<file path="src/rtl/lcd_ctrl_if.sv">
`timescale 1ns/1ps
// Host-side register interface of the LCD controller: write strobe/command in,
// status flags out.
interface lcd_ctrl_if;
    logic        lcd_we_i;
    logic [31:0] lcd_cmd_i;
    logic        busy_o;
    logic        full_o;
    logic        ovf_o;

    modport master (
        output lcd_we_i,
        output lcd_cmd_i,
        input  busy_o,
        input  full_o,
        input  ovf_o
    );

    modport slave (
        input  lcd_we_i,
        input  lcd_cmd_i,
        output busy_o,
        output full_o,
        output ovf_o
    );
endinterface

</file>
<file path="src/rtl/lcd_ctrl.sv">
`timescale 1ns/1ps
// HD44780-style LCD write controller: a 4-entry request FIFO feeding a
// SETUP/PULSE/HOLD/WAIT bus-timing sequencer.
module lcd_ctrl #(
    parameter int SETUP_CYC = 3,
    parameter int PULSE_CYC = 25,
    parameter int HOLD_CYC  = 3,
    parameter int EXEC_CYC  = 2000,
    parameter int LONG_CYC  = 80000
) (
    input  logic       clock_i,
    input  logic       reset_ni,
    lcd_ctrl_if.slave  bus,
    output logic [7:0] lcd_data_o,
    output logic       lcd_rs_o,
    output logic       lcd_rw_o,
    output logic       lcd_en_o,
    output logic       lcd_on_o
);
    localparam int MAX_A   = (SETUP_CYC > PULSE_CYC) ? SETUP_CYC : PULSE_CYC;
    localparam int MAX_B   = (HOLD_CYC > EXEC_CYC) ? HOLD_CYC : EXEC_CYC;
    localparam int MAX_AB  = (MAX_A > MAX_B) ? MAX_A : MAX_B;
    localparam int MAX_CYC = (MAX_AB > LONG_CYC) ? MAX_AB : LONG_CYC;
    localparam int CNT_W   = ($clog2(MAX_CYC) > 17) ? $clog2(MAX_CYC) : 17;

    typedef enum logic [2:0] {
        ST_IDLE,
        ST_SETUP,
        ST_PULSE,
        ST_HOLD,
        ST_WAIT
    } state_t;

    state_t             state_reg, state_next;
    logic [CNT_W-1:0]   cnt_reg, cnt_next;

    logic [8:0]         fifo_mem [4];
    logic [1:0]         wr_ptr_reg, rd_ptr_reg;
    logic [2:0]         count_reg, count_next;
    logic               ovf_reg;
    logic               lcd_on_reg;
    logic               lcd_rs_reg;
    logic [7:0]         lcd_data_reg;
    logic               lcd_en_reg;

    logic               fifo_full, fifo_empty;
    logic               pop, push, long_wait;
    logic               unused_cmd_bits;

    assign unused_cmd_bits = ^{bus.lcd_cmd_i[30:10], bus.lcd_cmd_i[8]};

    assign fifo_full  = (count_reg == 3'd4);
    assign fifo_empty = (count_reg == 3'd0);
    // A pop in the same cycle frees a slot, so a full FIFO may still accept.
    assign push       = bus.lcd_we_i && (!fifo_full || pop);

    // Clear (0x01) and home (0x02/0x03) commands need the long execution wait.
    assign long_wait  = !lcd_rs_reg && (lcd_data_reg[7:2] == 6'd0) &&
                        (lcd_data_reg[1:0] != 2'd0);

    always_ff @(posedge clock_i) begin
        if (push) begin
            fifo_mem[wr_ptr_reg] <= {bus.lcd_cmd_i[9], bus.lcd_cmd_i[7:0]};
        end
    end

    always_comb begin
        count_next = count_reg;
        case ({push, pop})
            2'b10:   count_next = count_reg + 3'd1;
            2'b01:   count_next = count_reg - 3'd1;
            default: count_next = count_reg;
        endcase
    end

    always_ff @(posedge clock_i or negedge reset_ni) begin
        if (!reset_ni) begin
            wr_ptr_reg <= 2'd0;
            rd_ptr_reg <= 2'd0;
            count_reg  <= 3'd0;
            ovf_reg    <= 1'b0;
            lcd_on_reg <= 1'b0;
        end else begin
            count_reg <= count_next;
            if (push) begin
                wr_ptr_reg <= wr_ptr_reg + 2'd1;
            end
            if (pop) begin
                rd_ptr_reg <= rd_ptr_reg + 2'd1;
            end
            if (bus.lcd_we_i && !push) begin
                ovf_reg <= 1'b1;
            end
            if (bus.lcd_we_i) begin
                lcd_on_reg <= bus.lcd_cmd_i[31];
            end
        end
    end

    always_comb begin
        state_next = state_reg;
        cnt_next   = cnt_reg;
        pop        = 1'b0;
        case (state_reg)
            ST_IDLE: begin
                if (!fifo_empty) begin
                    pop        = 1'b1;
                    state_next = ST_SETUP;
                    cnt_next   = CNT_W'(SETUP_CYC - 1);
                end
            end
            ST_SETUP: begin
                if (cnt_reg == '0) begin
                    state_next = ST_PULSE;
                    cnt_next   = CNT_W'(PULSE_CYC - 1);
                end else begin
                    cnt_next = cnt_reg - 1'b1;
                end
            end
            ST_PULSE: begin
                if (cnt_reg == '0) begin
                    state_next = ST_HOLD;
                    cnt_next   = CNT_W'(HOLD_CYC - 1);
                end else begin
                    cnt_next = cnt_reg - 1'b1;
                end
            end
            ST_HOLD: begin
                if (cnt_reg == '0) begin
                    state_next = ST_WAIT;
                    cnt_next   = long_wait ? CNT_W'(LONG_CYC - 1) : CNT_W'(EXEC_CYC - 1);
                end else begin
                    cnt_next = cnt_reg - 1'b1;
                end
            end
            ST_WAIT: begin
                if (cnt_reg == '0) begin
                    state_next = ST_IDLE;
                end else begin
                    cnt_next = cnt_reg - 1'b1;
                end
            end
            default: begin
                state_next = ST_IDLE;
                cnt_next   = '0;
            end
        endcase
    end

    // EN is decoded from the next state and registered so the pin never glitches.
    always_ff @(posedge clock_i or negedge reset_ni) begin
        if (!reset_ni) begin
            state_reg    <= ST_IDLE;
            cnt_reg      <= '0;
            lcd_en_reg   <= 1'b0;
            lcd_rs_reg   <= 1'b0;
            lcd_data_reg <= 8'h00;
        end else begin
            state_reg  <= state_next;
            cnt_reg    <= cnt_next;
            lcd_en_reg <= (state_next == ST_PULSE);
            if (pop) begin
                {lcd_rs_reg, lcd_data_reg} <= fifo_mem[rd_ptr_reg];
            end
        end
    end

    assign lcd_data_o = lcd_data_reg;
    assign lcd_rs_o   = lcd_rs_reg;
    assign lcd_rw_o   = 1'b0;
    assign lcd_en_o   = lcd_en_reg;
    assign lcd_on_o   = lcd_on_reg;

    assign bus.busy_o = (state_reg != ST_IDLE) || !fifo_empty;
    assign bus.full_o = fifo_full;
    assign bus.ovf_o  = ovf_reg;
endmodule

</file>
<file path="src/flat_wrapper.sv">
// flat-port wrapper written by rule: the top's interface ports become plain ports
module lcd_ctrl_flat 
#(
    parameter int SETUP_CYC = 3,
    parameter int PULSE_CYC = 25,
    parameter int HOLD_CYC  = 3,
    parameter int EXEC_CYC  = 2000,
    parameter int LONG_CYC  = 80000
)
  (clock_i, reset_ni, lcd_data_o, lcd_rs_o, lcd_rw_o, lcd_en_o, lcd_on_o, bus_lcd_we_i, bus_lcd_cmd_i, bus_busy_o, bus_full_o, bus_ovf_o);
  lcd_ctrl_if bus_i ();
  input  logic clock_i;
  input  logic reset_ni;
  output logic [7:0] lcd_data_o;
  output logic lcd_rs_o;
  output logic lcd_rw_o;
  output logic lcd_en_o;
  output logic lcd_on_o;
  input wire logic [$bits(bus_i.lcd_we_i)-1:0] bus_lcd_we_i;
  input wire logic [$bits(bus_i.lcd_cmd_i)-1:0] bus_lcd_cmd_i;
  output wire logic [$bits(bus_i.busy_o)-1:0] bus_busy_o;
  output wire logic [$bits(bus_i.full_o)-1:0] bus_full_o;
  output wire logic [$bits(bus_i.ovf_o)-1:0] bus_ovf_o;
  assign bus_i.lcd_we_i = bus_lcd_we_i;
  assign bus_i.lcd_cmd_i = bus_lcd_cmd_i;
  assign bus_busy_o = bus_i.busy_o;
  assign bus_full_o = bus_i.full_o;
  assign bus_ovf_o = bus_i.ovf_o;
  lcd_ctrl #(.SETUP_CYC(SETUP_CYC), .PULSE_CYC(PULSE_CYC), .HOLD_CYC(HOLD_CYC), .EXEC_CYC(EXEC_CYC), .LONG_CYC(LONG_CYC)) u_core (.clock_i(clock_i), .reset_ni(reset_ni), .bus(bus_i), .lcd_data_o(lcd_data_o), .lcd_rs_o(lcd_rs_o), .lcd_rw_o(lcd_rw_o), .lcd_en_o(lcd_en_o), .lcd_on_o(lcd_on_o));
endmodule
</file>
<file path="config.mk">
export PLATFORM = ihp-sg13g2
export DESIGN_NAME = lcd_ctrl_flat
export DESIGN_NICKNAME = d
export VERILOG_FILES = /design/src/rtl/lcd_ctrl_if.sv /design/src/rtl/lcd_ctrl.sv /design/src/flat_wrapper.sv
export SDC_FILE = /design/constraint.sdc
export NUM_CORES = 1
export LEC_CHECK = 0
export ABC_AREA = 1
export BUFFER_PORTS_ARGS = -buffer_cell sg13g2_buf_2
export CAP_MARGIN = 20
export CORE_MARGIN = 25
export CORE_UTILIZATION = 59
export CTS_BUF_LIST = sg13g2_buf_8
export DETAILED_ROUTE_END_ITERATION = 12
export GPL_ROUTABILITY_DRIVEN = 1
export PLACE_DENSITY = 0.82
export REMOVE_ABC_BUFFERS = 1
export SETUP_SLACK_MARGIN = 0.1
export SLEW_MARGIN = 10
export SYNTH_ARGS = -nofsm -noshare
export SYNTH_HDL_FRONTEND = slang
export SYNTH_SLANG_ARGS = --single-unit
</file>
<file path="constraint.sdc">
create_clock -name clock_i -period 1.92 [get_ports clock_i]
set_input_delay 0.192 -clock clock_i [delete_from_list [all_inputs] [get_ports clock_i]]
set_output_delay 0.192 -clock clock_i [all_outputs]
set_load 0.03 [all_outputs]
</file>
<file path="ihp-sg13g2_excerpts/config.mk">
# Excerpt of ihp-sg13g2/config.mk
# The design's config.mk overrides what is set with ?=.
export DONT_USE_CELLS += \
sg13g2_lgcp_1 \
sg13g2_sighold \
sg13g2_slgcp_1 \
sg13g2_dfrbp_2
export IO_PLACER_V ?= Metal2
export IO_PLACER_H ?= Metal3
export CORE_MARGIN ?= 17.5
export PLACE_DENSITY ?= 0.65
export MIN_ROUTING_LAYER    ?= Metal2
export MAX_ROUTING_LAYER    ?= Metal5
</file>
<file path="ihp-sg13g2_excerpts/tech.lef">
# Excerpt of ihp-sg13g2/lef/sg13g2_tech.lef
LAYER Metal1
  TYPE ROUTING ;
  DIRECTION HORIZONTAL ;
  PITCH 0.42 ;
  WIDTH 0.16 ;
END Metal1
LAYER Metal2
  TYPE ROUTING ;
  DIRECTION VERTICAL ;
  PITCH 0.48 ;
  WIDTH 0.20 ;
END Metal2
LAYER Metal3
  TYPE ROUTING ;
  DIRECTION HORIZONTAL ;
  PITCH 0.42 ;
  WIDTH 0.20 ;
END Metal3
LAYER Metal4
  TYPE ROUTING ;
  DIRECTION VERTICAL ;
  PITCH 0.48 ;
  WIDTH 0.20 ;
END Metal4
LAYER Metal5
  TYPE ROUTING ;
  DIRECTION HORIZONTAL ;
  PITCH 0.42 ;
  WIDTH 0.20 ;
END Metal5
# Excerpt of ihp-sg13g2/lef/sg13g2_stdcell.lef
SITE CoreSite
  CLASS CORE ;
  SIZE 0.48 BY 3.78 ;
END CoreSite
</file>
<file path="ihp-sg13g2_excerpts/setRC.tcl">
# Excerpt of ihp-sg13g2/setRC.tcl
# kohm/um and pF/um, for estimates until the routed wires are extracted.
set_layer_rc -layer Metal2 -resistance 2.53519E-03 -capacitance 1.69121E-04
set_layer_rc -layer Metal3 -resistance 1.54329E-03 -capacitance 1.82832E-04
set_layer_rc -layer Metal4 -resistance 6.31424E-04 -capacitance 1.66454E-04
set_layer_rc -layer Metal5 -resistance 6.84051E-04 -capacitance 8.57431E-05
set_wire_rc -signal -resistance 2.07259E-03 -capacitance 1.73072E-04
set_wire_rc -clock -resistance 2.48603E-03 -capacitance 1.44812E-04
</file>
<file path="ihp-sg13g2_excerpts/cells.lib">
/* Parts of the Liberty data used for synthesis and timing (excerpt, values as in the source). It
   holds, for a selection of cell families, the type with the most instances after synthesis of the
   first run. It also covers part of the worst setup path after layout of the first run. Some of
   that path's arcs have their delay table, in full. The other tables are samples, cut to their
   first index points. Everything else is left out. */
/* ihp-sg13g2/lib/sg13g2_stdcell_typ_1p20V_25C.lib */
library (sg13g2_stdcell_typ_1p20V_25C) {
  delay_model : table_lookup;
  capacitive_load_unit (1,pf);
  leakage_power_unit : "1pW";
  time_unit : "1ns";
  voltage_unit : "1V";
  nom_temperature : 25;
  nom_voltage : 1.2;
  operating_conditions (sg13g2_stdcell_typ_1p20V_25C) {
    process : 1;
    temperature : 25;
    voltage : 1.2;
  }
  lu_table_template (TIMING_DELAY_7x7ds1) {
    variable_1 : input_net_transition;
    variable_2 : total_output_net_capacitance;
  }
  power_lut_template (passive_POWER_7x1ds1) {
    variable_1 : input_transition_time;
  }
  cell (sg13g2_buf_1) {
    area : 7.2576;
    pin (X) {
      direction : "output";
      function : "A";
      timing () {
        related_pin : "A";
        timing_sense : positive_unate;
        timing_type : combinational;
        cell_fall (TIMING_DELAY_7x7ds1) {
          index_1 ("0.0186, 0.0966, 0.174, 0.3294, 0.6408, 1.263, 2.5074");
          index_2 ("0.001, 0.0234, 0.039, 0.0648, 0.108, 0.18, 0.3");
          values ( \
            "0.0526983, 0.107891, 0.142774, 0.200168, 0.296146, 0.455843, 0.722237", \
            "0.0854813, 0.142136, 0.177085, 0.234525, 0.330515, 0.491617, 0.756459", \
            "0.105421, 0.163464, 0.198522, 0.256115, 0.352066, 0.511884, 0.778005", \
            "0.132725, 0.194589, 0.229552, 0.287209, 0.383192, 0.54323, 0.809102", \
            "0.16867, 0.237272, 0.27227, 0.32979, 0.425438, 0.585066, 0.851331", \
            "0.212305, 0.292907, 0.329177, 0.387075, 0.482603, 0.641712, 0.908017", \
            "0.262584, 0.362418, 0.402889, 0.463657, 0.559591, 0.719389, 0.985341" \
          );
        }
      }
    }
    pin (A) {
      direction : "input";
      capacitance : 0.00226339;
    }
  }
  cell (sg13g2_dfrbpq_1) {
    area : 48.9888;
    cell_leakage_power : 510.516;
    pin (Q) {
      direction : "output";
      function : "IQ";
    }
    pin (CLK) {
      direction : "input";
      capacitance : 0.00276968;
      internal_power () {
        rise_power (passive_POWER_7x1ds1) {
          index_1 ("0.0186, 0.0966, 0.174");
          values ( \
            "0.0110468, 0.0106605, 0.0106869" \
          );
        }
      }
    }
    pin (D) {
      direction : "input";
      capacitance : 0.00141962;
    }
    pin (RESET_B) {
      direction : "input";
      capacitance : 0.00508666;
    }
    ff (IQ,IQN) {
      clear : "RESET_B'";
      clocked_on : "CLK";
      next_state : "D";
    }
  }
  cell (sg13g2_inv_1) {
    area : 5.4432;
    cell_leakage_power : 63.0032;
    pin (Y) {
      direction : "output";
      function : "!(A)";
    }
    pin (A) {
      direction : "input";
      capacitance : 0.00286745;
    }
  }
  cell (sg13g2_nand2_1) {
    area : 7.2576;
    cell_leakage_power : 81.2456;
    pin (Y) {
      direction : "output";
      function : "!(A*B)";
    }
    pin (A) {
      direction : "input";
      capacitance : 0.00288593;
    }
    pin (B) {
      direction : "input";
      capacitance : 0.00297812;
    }
  }
  cell (sg13g2_nor2_1) {
    area : 7.2576;
    cell_leakage_power : 82.9235;
    pin (Y) {
      direction : "output";
      function : "!(A+B)";
    }
    pin (A) {
      direction : "input";
      capacitance : 0.00304068;
    }
    pin (B) {
      direction : "input";
      capacitance : 0.00291906;
    }
  }
  cell (sg13g2_nor2_2) {
    area : 10.8864;
    pin (Y) {
      direction : "output";
      function : "!(A+B)";
      timing () {
        related_pin : "B";
        timing_sense : negative_unate;
        timing_type : combinational;
        cell_fall (TIMING_DELAY_7x7ds1) {
          index_1 ("0.0186, 0.0966, 0.174, 0.3294, 0.6408, 1.263, 2.5074");
          index_2 ("0.001, 0.0234, 0.039, 0.0648, 0.108, 0.18, 0.3");
          values ( \
            "0.0197571, 0.0476104, 0.0650549, 0.0937577, 0.141823, 0.221673, 0.354802", \
            "0.0386333, 0.0870498, 0.10944, 0.141944, 0.191559, 0.271936, 0.405015", \
            "0.0485818, 0.112864, 0.141504, 0.180362, 0.23623, 0.320312, 0.454285", \
            "0.060578, 0.150354, 0.188545, 0.239802, 0.308881, 0.40617, 0.549165", \
            "0.0757694, 0.202549, 0.257308, 0.327136, 0.420615, 0.5438, 0.714947", \
            "0.0931214, 0.270547, 0.349765, 0.451501, 0.580804, 0.751288, 0.973879", \
            "0.108972, 0.352664, 0.46555, 0.612956, 0.803258, 1.04346, 1.35258" \
          );
        }
      }
    }
    pin (A) {
      direction : "input";
      capacitance : 0.00580332;
    }
    pin (B) {
      direction : "input";
      capacitance : 0.00560432;
    }
  }
  cell (sg13g2_o21ai_1) {
    area : 9.072;
    cell_leakage_power : 126.64;
    pin (Y) {
      direction : "output";
      function : "!((A1+A2)*B1)";
    }
    pin (A1) {
      direction : "input";
      capacitance : 0.00337155;
    }
    pin (A2) {
      direction : "input";
      capacitance : 0.0033406;
    }
    pin (B1) {
      direction : "input";
      capacitance : 0.00320963;
    }
  }
}
</file>
# Word-level counts from Yosys, hierarchy flattened
# Memory sizes are Yosys's and may differ from the RTL's. A register that Yosys moved wholly into a read port is not among the register bits.
# Cells that the tools add are included.
[classes]
add_sub_neg = 5
eq_ne = 10
muxes = 18
n_reduce_logical = 19
[op_table]
columns = ["op", "count"]
rows = [
  ["$mux W17", 6],
  ["$pmux W17 S5", 1],
  ["$logic_not A17 Y1", 1],
  ["$sub A17 B1 Y17 const B", 1],
  ["$mux W3", 5],
  ["$pmux W3 S5", 1],
  ["$eq A3 B2 Y1 const B", 3],
  ["$eq A3 B3 Y1 const B", 2],
  ["$logic_not A3 Y1", 2],
  ["$logic_not A6 Y1", 1],
  ["$pmux W3 S2", 1],
  ["$logic_not A1 Y1", 5],
  ["$add A2 B1 Y2 const B", 2],
  ["$logic_and A1 B1 Y1", 4],
  ["$mux W1", 4],
  ["$ne A2 B2 Y1 const B", 2],
  ["$reduce_bool A2 Y1", 2],
  ["$add A3 B1 Y3 const B", 1],
  ["$eq A3 B1 Y1 const B", 1],
  ["$reduce_bool A3 Y1", 1],
  ["$sub A3 B1 Y3 const B", 1],
  ["$eq A2 B1 Y1 const B", 1],
  ["$eq A2 B2 Y1 const B", 1],
  ["$logic_or A1 B1 Y1", 2],
  ["$reduce_and A2 Y1", 1],
]
[word_totals]
reg_bits = 30
mem_bits_rw = 36
in_bits = 35
out_inout_bits = 15
memories = 1
[mem_list]
columns = ["memory", "depth", "width", "read_ports", "rd_clocked_by_memory_dff", "write_ports", "line_no", "text"]
rows = [
  ["u_core.fifo_mem", 4, 9, 1, 1, 1, "lcd_ctrl.sv:37", "logic [8:0] fifo_mem [4];"],
]

# Logic depth before layout (Yosys ltp)
# Gate-level depths: netlist of the first run.
[depth]
ltp_word = 7
ltp_mapped = 15

# Worst setup path after synthesis of the first run
# Ideal clock, no wire load.
[synth_timing]
kind = "register -> register"
from = "register u_core.cnt_reg[0]"
to = "register u_core.cnt_reg[8]"
arrival_ns = 1.644
required_time_ns = 1.795
setup_slack_ns = 0.151
stages_incl_launch_ff = 15
path_buffers = 2
synth_period_minus_slack_ns = 1.769
cell_sequence = "dfrbpq_1 -> nor2_2 -> nand3_1 -> nor3_2 -> nand3_1 -> nor3_2 -> nand3_1 -> nor3_2 -> nand2_2 -> nor2_2 -> nor2b_1 -> buf_4 -> buf_8 -> nor2_1 -> a21oi_1"
[synth_between]
elab_chain_len = 3
elab_cells_between_ends = 9
classes_between = "1 x add/sub; 1 x eq/ne; 5 x mux; 2 x reduce/logical"
[synth_rtl]
columns = ["item", "line_no", "text"]
rows = [
  ["from (decl)", "lcd_ctrl.sv:35", "logic [CNT_W-1:0] cnt_reg, cnt_next;"],
  ["from (signal assigned)", "lcd_ctrl.sv:160", "cnt_reg <= cnt_next;"],
  ["$sub A17 B1 Y17 / $logic_not A17 Y1 (equally long branches)", "--", ""],
  ["$mux W17, or another cell as far along", "lcd_ctrl.sv:137", "if (cnt_reg == '0) begin"],
  ["$pmux W17 S5 / $reduce_and A2 Y1 (equally long branches)", "--", ""],
]
# Parallel ways exist; a longest one is shown, timed or not. The select of a mux whose other input is x is not followed.
# A chain may end at the register's enable or synchronous reset.

# Worst setup path in the final report of the first run
[layout_timing]
from = "register u_core.cnt_reg[1]"
to = "register u_core.cnt_reg[12]"
# Same word-level chain as after synthesis.

# The excerpt's cells in the synthesized netlist of the first run
[synth_cell_usage]
columns = ["cell", "count", "total_area_um2"]
rows = [
  ["nand2_1", 84, 609.6],
  ["o21ai_1", 77, 698.5],
  ["dfrbpq_1", 75, 3674.2],
  ["inv_1", 54, 293.9],
  ["nor2_1", 30, 217.7],
  ["buf_1", 12, 87.1],
  ["nor2_2", 6, 65.3],
  ["types not in the excerpt (19)", 95, 1045.1],
  ["all cells", 433, 6691.5],
]

# Slew, load and delay along the final worst setup path of the first run
# Extracted parasitics: loads include the wires, and delays are computed at the effective capacitance, not at the whole load.
[layout_launch]
kind = "register -> register"
launch_clk_at_ns = 0.2232
[layout_arcs]
columns = ["cell", "arc", "edges", "input_wire_delay_ns", "in_slew_ns", "fanout", "load_cap_pF", "cell_delay_ns"]
rows = [
  ["dfrbpq_2", "CLK to Q", "rise to fall", 0.0000, 0.0268, 2, 0.0123, 0.1860],
  ["nor2_2", "A to Y", "fall to rise", 0.0001, 0.0321, 3, 0.0168, 0.0915],
  ["nand3_1", "C to Y", "rise to fall", 0.0001, 0.0854, 2, 0.0120, 0.1479],
  ["nor3_2", "B to Y", "fall to rise", 0.0001, 0.1204, 3, 0.0139, 0.1536],
  ["nand3_1", "C to Y", "rise to fall", 0.0001, 0.1257, 2, 0.0111, 0.1543],
  ["nor3_2", "B to Y", "fall to rise", 0.0001, 0.1164, 2, 0.0085, 0.1278],
  ["nand3_1", "B to Y", "rise to fall", 0.0001, 0.0957, 3, 0.0134, 0.1585],
  ["buf_1", "A to X", "fall to fall", 0.0001, 0.1339, 1, 0.0077, 0.1122],
  ["inv_2", "A to Y", "fall to rise", 0.0001, 0.0360, 2, 0.0090, 0.0340],
  ["nand3_1", "A to Y", "rise to fall", 0.0001, 0.0278, 2, 0.0098, 0.1008],
  ["nor2_2", "A to Y", "fall to rise", 0.0001, 0.1038, 4, 0.0184, 0.1224],
  ["nand2_2", "A to Y", "rise to fall", 0.0002, 0.0966, 3, 0.0195, 0.0974],
  ["nor2b_2", "A to Y", "fall to rise", 0.0003, 0.0852, 1, 0.0075, 0.0694],
  ["nor2_2", "B to Y", "rise to fall", 0.0001, 0.0589, 4, 0.0275, 0.0732],
  ["a21oi_2", "A2 to Y", "fall to rise", 0.0003, 0.0569, 1, 0.0059, 0.0793],
]
[layout_capture]
arrival_ns = 1.9334
required_time_ns = 2.0218
setup_slack_ns = 0.0884

==> flow_summary.yaml, run 1 <==
status:
  status: "finished with violations"
  violated_checks: "fanout limit"
hold_path:
  hp-start: "bus_lcd_cmd_i[31]"
  timing.hold.worst_path_depth: 2
  hold-path-endpoint: "u_core.lcd_on_o$_DFFE_PN0P_"
  min_path_type: "input pin to register"
layout:
  largest_register_ffs: 36
  areaGrowthSynthToFinish_pct: 17.7
  fillerInstances: 493
  post_layout_nonfiller_instances: 548
  final_design_area_no_fill_um2: 7870
  antenna_cells: 0
  finalCoreUtilization_pct: 73.1
  nNetsFinal: 580
  final_layout_size_suffix_gt1_share_pct: 13.3
worst_setup_path:
  start_kind: "register"
  cp_slowest_cell: "dfrbpq_2"
  worst-setup-path-type: "register to register"
  reg2reg_start: "u_core.cnt_reg[1]$_DFFE_PN0P_"
  crit_path_cell_trace: "nor2_2, nand3_1, nor3_2, nand3_1, nor3_2, nand3_1, buf_1, inv_2, nand3_1, nor2_2, nand2_2, nor2b_2, nor2_2, a21oi_2"
  setup.reg_to_reg.worst_slack_ns: 0.09
  number_of_buffer_and_inverter_instances_along_the_worst_setup_path: 2
  path_common_cell: "nand3_1"
  worst_ep_required_time_ns: 2.02
  worst-r2r-cell-count: 14
  critical_path.endpoint_type: "register"
  critPathMaxFanout: 4
  critical_register_to_register_path_endpoint: "u_core.cnt_reg[12]$_DFFE_PN0P_"
  critical_path.max_stage_delay_ns: 0.19
  cp_data_arrival_time_ns: 1.93
  crit_family: "simple AND/OR/NAND/NOR gates"
synth:
  yosysUniqueCellTypes: 26
  synthesis.area_per_instance_um2: 15.5
  synth_largest_area_cell: "dfrbpq_1"
  synth_warnings: 1
  synth.top_cell.area_share_pct: 54.9
  synthTopCellsByArea: "dfrbpq_1 55%, o21ai_1 10%, nand2_1 9.1%"
  synth_seq_area_share_pct: 54.9
  synth_area_um2: 6690
  post_synth_inst_count: 433
  ffs_latches_synth: 75
floorplanning:
  die_h_um: 156
  placeableCoreArea_um2: 10800
  die_ar_um2: 24500
  floorplan.initialDensity_pct: 62.1
  die_width_um: 156
  placementRows: 27
  pin_count: 50
  tapCellCount: 0
sta:
  timing.slew.headroom_pct: 85.7
  final-setup-viol-count: 0
  worstMarginPinSlew_ns: 0.359
  post_layout_minimum_cycle_time_ns: 1.83
  finClkSkew_ns: 0.00195
  final_max_slew_viol_count: 0
  hold_slack_ns: 0.160
  number_of_max_fanout_violations_in_the_final_report: 1
  maxClockFrequency_ghz: 0.546
  post-route-worst-setup-slack_ns: 0.0884
  period_share_pct: 95.4
  rsz0062_at_grt: "true"
  hold_viol_final: 0
clock_tree:
  clk_pin_slew_worst_paths_ns: 0.03
  numClockSinks: 75
  cts_max_level: 4
  postCtsHoldBufs: 0
  number_of_buffers_created_by_cts: 17
  cts_buffer_depth: 2
  cts_root_buffer: "buf_8"
  clock_latency_late_sink_ns: 0.22
  tritoncts: "built"
power_and_ir_drop:
  static-leakage-power_nw: 229
  power_density_nw_per_um2: 778
  vdd.ir_drop.worst_uv: 8890
global_route:
  globalRoute.totalOverflow: 0
  grt_antenna_before_repair: 0
  grt_pass1_wl_um: 17700
  grt_util_all_layers_pct: 6.45
  vias_in_the_first_global_route: 3008
  grt_max_degree: 17
routing:
  drt-total-wl_um: 11200
  dr.pass1.iters: 4
  drt_iter0_drc: 210
  final_antenna_net_count: 0
  route.vias.total: 3072
  vias_per_cell: 5.61
  routed_wire_length_per_instance_um: 20.4
  remaining_drc_errors: 0
place:
  placed_cell_area_um2: 7290
  buffer_ports.inserted: 26
  dp.cells: 512
  place.detailed.hpwl_um: 8340
  pre_cts_slack_ns: 0.127
  place_congestion: 0.481
job:
  max_cap_violations: 0
==> power by group <==
group	total, mW	switching [mW]	internal (mW)
sequential	3.31	0.271	3.04
combinational	1.77	1.08	0.684
clock	1.05	0.402	0.651
total	6.13	1.76	4.37
==> how the worst max path moves through the flow <==
stage,startpoint,end,cells after the start
3_5_place_dp,u_core.cnt_reg[0]$_DFFE_PN0P_,u_core.cnt_reg[2]$_DFFE_PN0P_,14
5_1_grt,u_core.cnt_reg[1]$_DFFE_PN0P_,u_core.cnt_reg[10]$_DFFE_PN0P_,14
3_3_place_gp,u_core.cnt_reg[0]$_DFFE_PN0P_,u_core.cnt_reg[1]$_DFFE_PN0P_,13
4_1_cts,u_core.cnt_reg[0]$_DFFE_PN0P_,u_core.cnt_reg[2]$_DFFE_PN0P_,14
2_1_floorplan,u_core.cnt_reg[0]$_DFFE_PN0P_,u_core.cnt_reg[11]$_DFFE_PN0P_,13
6_report,u_core.cnt_reg[1]$_DFFE_PN0P_,u_core.cnt_reg[12]$_DFFE_PN0P_,14
==> routing by layer <==
| metal | global-route usage, % | wire length (um) | up-vias |
|---|---|---|---|
| Metal1 | - | - | 1646 |
| Metal4 | 0.302 | 379 | 7 |
| Metal5 | 0 | 54 | - |
| Metal3 | 9.08 | 4410 | 58 |
| Metal2 | 17.4 | 6320 | 1361 |
==> repair_timing <==
action / CTS / global route
setup buffers: 0 / 14
gates resized for setup: 0 / 14
setup endpoints to repair: 0 / 18
==> logic make-up (layout without fill, tap and decap cells) <==
| kind of cell | count (synthesis) | after routing | share of synthesized area, % |
|---|---|---|---|
| compound gates | 105 | 105 | 14.2 |
| mux | 5 | 5 | 1.36 |
| other cells | 2 | 37 | 0.217 |
| xor+xnor | 16 | 16 | 3.47 |
| flops | 75 | 75 | 54.9 |
| simple gates | 160 | 160 | 19.3 |
| buf+inv | 70 | 150 | 6.53 |
==> cell usage in the layout (no fill, tap or decap), drive strengths merged <==
cell    instances
buf            89
nand2          86
o21ai          77
dfrbpq         75
inv            61
tiehi          36
nor2           36
a21oi          28
nand3          20
xnor2          14
nor3            7
mux2            5
nand2b          5
nor4            3
nor2b           2
xor2            2
or2             1
tielo           1
==> per-stage QoR <==
step / TNS (ns) / total power, mW
2_1_floorplan: 0 / 4.45
3_3_place_gp: 0 / 4.89
3_5_place_dp: 0 / 4.99
4_1_cts: 0 / 6.06
5_1_grt: -0.00979 / 6.50
6_report: 0 / 6.13
==> synth_stat cells <==
cell type / n
nand2_1: 84
o21ai_1: 77
dfrbpq_1: 75
inv_1: 54
nor2_1: 30
a21oi_1: 28
nand3_1: 20
xnor2_1: 14
buf_1: 12
nor2_2: 6
mux2_1: 5
nand2b_1: 5
nor3_1: 4
nor3_2: 3
nor4_1: 3
nand2_2: 2
xor2_1: 2
buf_4: 1
buf_8: 1
inv_2: 1
inv_4: 1
nor2b_1: 1
nor2b_2: 1
or2_1: 1
tiehi: 1
tielo: 1
==> final cells by class <==
class                   instances  area, um2  share of cell area [%]
clock buffers                  17        401                    5.09
tie cells                      37        269                    3.41
flip-flops and latches         75       3680                    46.7
inverters                      56        316                    4.01
repair buffers                 72        584                    7.42
multi-input cells             286       2600                    33.0
clock inverters                 5       27.2                   0.346
(Power assumes the default switching activity.)
==> inputs of run 2 (changes only) <==
==> constraint.sdc (replaced) <==
create_clock -name clock_i -period 1.75 [get_ports clock_i]
set_input_delay 0.175 -clock clock_i [delete_from_list [all_inputs] [get_ports clock_i]]
set_output_delay 0.175 -clock clock_i [all_outputs]
set_load 0.03 [all_outputs]
==> flow_summary.yaml, run 2 (synthesis results as in run 1) <==
routing:
  metal3_wirelength_um: 4350
  metal4_length_um: 443
  drt-total-wl_um: 11100
  remaining_drc_errors: 0
  routed_wire_length_per_instance_um: 20.2
  routedLengthmetal2_um: 6300
  route.vias.total: 3119
  vias_per_cell: 5.68
  dr.pass1.iters: 4
  final_antenna_net_count: 0
  drt_iter0_drc: 181
clock_tree:
  cts_root_buffer: "buf_8"
  cts_max_level: 4
  numClockSinks: 75
  postCtsHoldBufs: 0
  tritoncts: "built"
  clock_latency_late_sink_ns: 0.23
  number_of_buffers_created_by_cts: 17
  clk_pin_slew_worst_paths_ns: 0.03
  cts_buffer_depth: 2
layout:
  post_layout_nonfiller_instances: 549
  areaGrowthSynthToFinish_pct: 20.0
  commonest_non_fill_non_tap_cells_in_the_layout: "77 x o21ai_1, 73 x dfrbpq_1, 68 x nand2_1"
  antenna_cells: 0
  finalCoreUtilization_pct: 74.5
  final_design_area_no_fill_um2: 8030
  mostFrequentLayoutCell: "o21ai_1"
  final_layout_size_suffix_gt1_share_pct: 17.7
  nNetsFinal: 581
  largest_register_ffs: 36
power_and_ir_drop:
  static-leakage-power_nw: 224
  vdd.ir_drop.worst_uv: 9110
  power_density_nw_per_um2: 855
  total_power_mw: 6.86
floorplanning:
  pin_count: 50
  die_width_um: 156
  die_ar_um2: 24500
  placementRows: 27
  placeableCoreArea_um2: 10800
  die_h_um: 156
  tapCellCount: 0
  floorplan.initialDensity_pct: 62.1
sta:
  hold_slack_ns: 0.154
  finClkSkew_ns: 0.0100
  post_layout_minimum_cycle_time_ns: 1.68
  final_max_slew_viol_count: 0
  maxClockFrequency_ghz: 0.595
  worstMarginPinSlew_ns: 0.308
  number_of_max_fanout_violations_in_the_final_report: 1
  period_share_pct: 96.1
  hold_viol_final: 0
  post-route-worst-setup-slack_ns: 0.0681
  rsz0062_at_grt: "true"
  timing.slew.headroom_pct: 87.7
  final-setup-viol-count: 0
  setup_total_negative_slack_ns: 0
worst_setup_path:
  cp_slowest_cell: "dfrbpq_2"
  worst_ep_required_time_ns: 1.85
  critical_path.endpoint_type: "register"
  critPathMaxFanout: 5
  worst-r2r-cell-count: 14
  crit_path_cell_trace: "nor2_2, nand3_1, nor3_2, nand3_1, nor3_2, nand3_1, buf_2, nor3_2, nand2_2, nor2_2, nor2b_2, buf_2, nor2_1, a21oi_2"
  worst-setup-path-type: "register to register"
  crit_family: "simple AND/OR/NAND/NOR gates"
  start_kind: "register"
  number_of_buffer_and_inverter_instances_along_the_worst_setup_path: 2
  critical_path.max_stage_delay_ns: 0.19
  setup.reg_to_reg.worst_slack_ns: 0.07
  cp_data_arrival_time_ns: 1.78
  critical_path_cell_count: 14
place:
  buffer_ports.inserted: 26
  place_congestion: 0.486
  placed_cell_area_um2: 7320
  pre_cts_slack_ns: 0.0461
  place.detailed.hpwl_um: 8110
  dp.cells: 516
global_route:
  grt_util_all_layers_pct: 6.54
  grt_max_degree: 17
  vias_in_the_first_global_route: 3112
  grt_antenna_before_repair: 0
  grt_pass1_wl_um: 18100
  globalRoute.totalOverflow: 0
status:
  status: "finished with violations"
  violated_checks: "fanout limit"
hold_path:
  min_path_type: "input pin to register"
  timing.hold.worst_path_depth: 2
job:
  max_cap_violations: 0
==> run 2: cell types whose count changed in the layout (fill, tap and decap cells not counted), moves of 4 or more <==
cell     delta
nand2_1    -15
nand2_2    +15
a21oi_2     +4
a21oi_1     -4
buf_1       -4
buf_8       +4
==> run 2: final cells by class <==
| class | instances | area [um2] |
|---|---|---|
| flip-flops and latches | 75 | 3680 |
| fillers | 478 | 2750 |
| multi-input cells | 286 | 2680 |
| repair buffers | 73 | 659 |
| clock buffers | 17 | 401 |
| inverters | 56 | 314 |
| tie cells | 37 | 269 |
| clock inverters | 5 | 27.2 |
==> run 2: metal layers <==
layer | GRT usage [%] | up-vias | share of wire (%)
Metal3 | 9.65 | 74 | 39
Metal4 | 0.189 | 0 | 4.0
Metal5 | 0 | - | 0
Metal2 | 17.3 | 1396 | 57
Metal1 | - | 1649 | -
==> run 2: final timing paths <==
kind / start / to
worst max-delay path: u_core.cnt_reg[0]$_DFFE_PN0P_ / u_core.cnt_reg[7]$_DFFE_PN0P_
worst min-delay path: bus_lcd_cmd_i[31] / u_core.lcd_on_o$_DFFE_PN0P_
worst max register to register: u_core.cnt_reg[0]$_DFFE_PN0P_ / u_core.cnt_reg[7]$_DFFE_PN0P_
worst min register to register: u_core.count_reg[2]$_DFFE_PN0P_ / u_core.count_reg[2]$_DFFE_PN0P_
max in group asynchronous: reset_ni / u_core.rd_ptr_reg[0]$_DFFE_PN0P_
min in group asynchronous: reset_ni / u_core.cnt_reg[14]$_DFFE_PN0P_
==> run 2: timing repair <==
item | 4_1_cts | 5_1_grt
resized for setup | 6 | 35
setup buffers | 3 | 8
setup endpoints to repair | 15 | 27
pin swaps | 3 | 12
==> run 2: power breakdown <==
part | internal, mW | switching [mW]
clock network | 0.714 | 0.441
registers | 3.33 | 0.292
logic | 0.851 | 1.23
total | 4.90 | 1.96
==> inputs of run 3 (changes only) <==
--- a/config.mk
+++ b/config.mk
@@ -6,7 +6,7 @@
 export NUM_CORES = 1
 export LEC_CHECK = 0
 export ABC_AREA = 1
-export BUFFER_PORTS_ARGS = -buffer_cell sg13g2_buf_2
+export BUFFER_PORTS_ARGS = -buffer_cell sg13g2_buf_4
 export CAP_MARGIN = 20
 export CORE_MARGIN = 25
 export CORE_UTILIZATION = 59
==> flow_summary.yaml, run 3 (synthesis results as in run 1) <==
power_and_ir_drop:
  power_frac_comb_pct: 30.5
  power.share.switching_pct: 28.7
  power.sequential.fraction_pct: 52.6
  static-leakage-power_nw: 216
  power_density_nw_per_um2: 841
  power_report.internal_total_mw: 4.94
  part_of_the_power_in_the_clock_network_pct: 16.8
  net-switching-power_mw: 1.99
  total_power_mw: 6.93
  vdd.ir_drop.worst_uv: 9370
global_route:
  grt_util_all_layers_pct: 6.52
  grt_antenna_before_repair: 0
  globalRoute.totalOverflow: 0
  grt_max_degree: 17
  vias_in_the_first_global_route: 2969
  grt_pass1_wl_um: 18200
clock_tree:
  number_of_buffers_created_by_cts: 17
  postCtsHoldBufs: 0
  clock_latency_late_sink_ns: 0.22
  cts_max_level: 4
  cts_root_buffer: "buf_8"
  cts_buffer_depth: 2
  numClockSinks: 75
  tritoncts: "built"
  clk_pin_slew_worst_paths_ns: 0.03
layout:
  mostFrequentLayoutCell: "o21ai_1"
  fillerInstances: 457
  nNetsFinal: 593
  final_layout_size_suffix_gt1_share_pct: 16.8
  areaGrowthSynthToFinish_pct: 23.0
  multi_input_comb_area_um2: 2650
  ff_latch_area_um2: 3680
  largest_register_ffs: 36
  antenna_cells: 0
  post_layout_nonfiller_instances: 561
  commonest_non_fill_non_tap_cells_in_the_layout: "77 x o21ai_1, 74 x nand2_1, 74 x dfrbpq_1"
place:
  place_congestion: 0.481
  dp.cells: 518
  place.detailed.hpwl_um: 8610
  buffer_ports.inserted: 26
routing:
  metal4_length_um: 666
  highest_layer: "Metal4"
  route.vias.total: 3203
  dr.pass1.iters: 5
  drt_iter0_drc: 300
  final_antenna_net_count: 0
  routedLengthmetal2_um: 6560
  routed_wire_length_per_instance_um: 21.1
  vias_per_cell: 5.71
  metal3_wirelength_um: 4590
  remaining_drc_errors: 0
  drt-total-wl_um: 11800
floorplanning:
  placementRows: 27
  floorplan.initialDensity_pct: 62.1
  die_h_um: 156
  placeableCoreArea_um2: 10800
  die_ar_um2: 24500
  tapCellCount: 0
  pin_count: 50
  die_width_um: 156
worst_setup_path:
  crit_path_cell_trace: "inv_2, nand3_1, nor3_2, nand3_1, nor3_2, nand3_1, buf_2, inv_2, nand3_1, nor2_2, buf_1, nand3_1, nand2_1, nand2_1, nand2_1"
  critPathMaxFanout: 3
  crit_family: "simple AND/OR/NAND/NOR gates"
  critical_path.max_stage_delay_ns: 0.20
  path_common_cell: "nand3_1"
  critical_path_cell_count: 15
  cp_slowest_cell: "dfrbpq_1"
  setup.reg_to_reg.worst_slack_ns: 0.02
  setup.worst_path.end: "u_core.cnt_reg[4]$_DFFE_PN0P_"
  critical_path.endpoint_type: "register"
  worst_ep_required_time_ns: 1.86
  worst-setup-path-type: "register to register"
  critical_register_to_register_path_endpoint: "u_core.cnt_reg[4]$_DFFE_PN0P_"
  reg2reg_start: "u_core.cnt_reg[2]$_DFFE_PN0P_"
  number_of_buffer_and_inverter_instances_along_the_worst_setup_path: 4
  cp_data_arrival_time_ns: 1.84
  setup.worst_path.start: "u_core.cnt_reg[2]$_DFFE_PN0P_"
  worst-r2r-cell-count: 15
  start_kind: "register"
status:
  status: "finished with violations"
  violated_checks: "fanout limit"
hold_path:
  min_path_type: "input pin to async pin"
sta:
  worstMarginPinSlew_ns: 0.306
  post_layout_minimum_cycle_time_ns: 1.73
  final_max_slew_viol_count: 0
  final-setup-viol-count: 0
  maxClockFrequency_ghz: 0.578
  period_share_pct: 98.9
  rsz0062_at_grt: "true"
  timing.slew.headroom_pct: 87.8
  finClkSkew_ns: 0.00558
  hold_slack_ns: 0.146
  hold_viol_final: 0
  number_of_max_fanout_violations_in_the_final_report: 1
job:
  max_cap_violations: 0
## run 3: metrics by stage
step / TNS, ns / worst slack, ns / utilization (%) / cell area [um2]
after floorplan: -1.25 / -0.0901 / - / 6820
after global placement: 0 / 0.117 / 69.4 / 7480
after detailed placement: 0 / 0.0718 / 69.4 / 7480
after CTS: 0 / 0.103 / 73.9 / 7960
after global routing: -0.833 / -0.0985 / 76.4 / 8230
final: 0 / 0.0199 / 76.4 / 8230
## run 3: layer usage
metal | GRT usage [%] | up-vias
Metal1 | - | 1677
Metal2 | 17.9 | 1410
Metal3 | 9.17 | 116
Metal4 | 0.0377 | 0
Metal5 | 0 | -
## run 3: worst min path at each step
stage	end	slack [ns]	depth (start not counted)
after floorplan	u_core.count_reg[2]$_DFFE_PN0P_	0.26	1
after global placement	u_core.rd_ptr_reg[1]$_DFFE_PN0P_	0.27	1
after detailed placement	u_core.wr_ptr_reg[0]$_DFFE_PN0P_	0.28	1
after CTS	u_core.cnt_reg[13]$_DFFE_PN0P_	0.14	1
after global routing	u_core.cnt_reg[13]$_DFFE_PN0P_	0.13	1
final	u_core.cnt_reg[5]$_DFFE_PN0P_	0.15	1
## run 3: layout make-up
cell class | instances | area share [%]
Clock buffer | 17 | 4.87
Sequential cell | 75 | 44.6
Multi-Input combinational cell | 286 | 32.2
Timing Repair Buffer | 85 | 10.8
Clock inverter | 5 | 0.331
Tie cell | 37 | 3.26
Inverter | 56 | 3.83
## run 3: worst register-to-register path, stage delays in order (launching register included)
cell and delay [ns]:
dfrbpq_1 0.20, inv_2 0.06, nand3_1 0.13, nor3_2 0.10
nand3_1 0.14, nor3_2 0.12, nand3_1 0.12, buf_2 0.12
inv_2 0.03, nand3_1 0.11, nor2_2 0.11, buf_1 0.09
nand3_1 0.11, nand2_1 0.07, nand2_1 0.06, nand2_1 0.04
## run 3: timing repair
action,in CTS,in global routing
endpoints found under the setup margin,14,26
pin swaps,3,6
setup buffers,5,16
gates resized for setup,5,32
endpoints found under the hold margin,0,0
## run 3: power by group through the flow
stage	clock network (mW)	registers [mW]	logic, mW
final	1.16	3.65	2.12
after global routing	1.25	3.70	2.36
after CTS	1.18	3.64	1.94
after detailed placement	0	3.65	1.90
after global placement	0	3.63	1.82
after floorplan	0	3.66	1.23
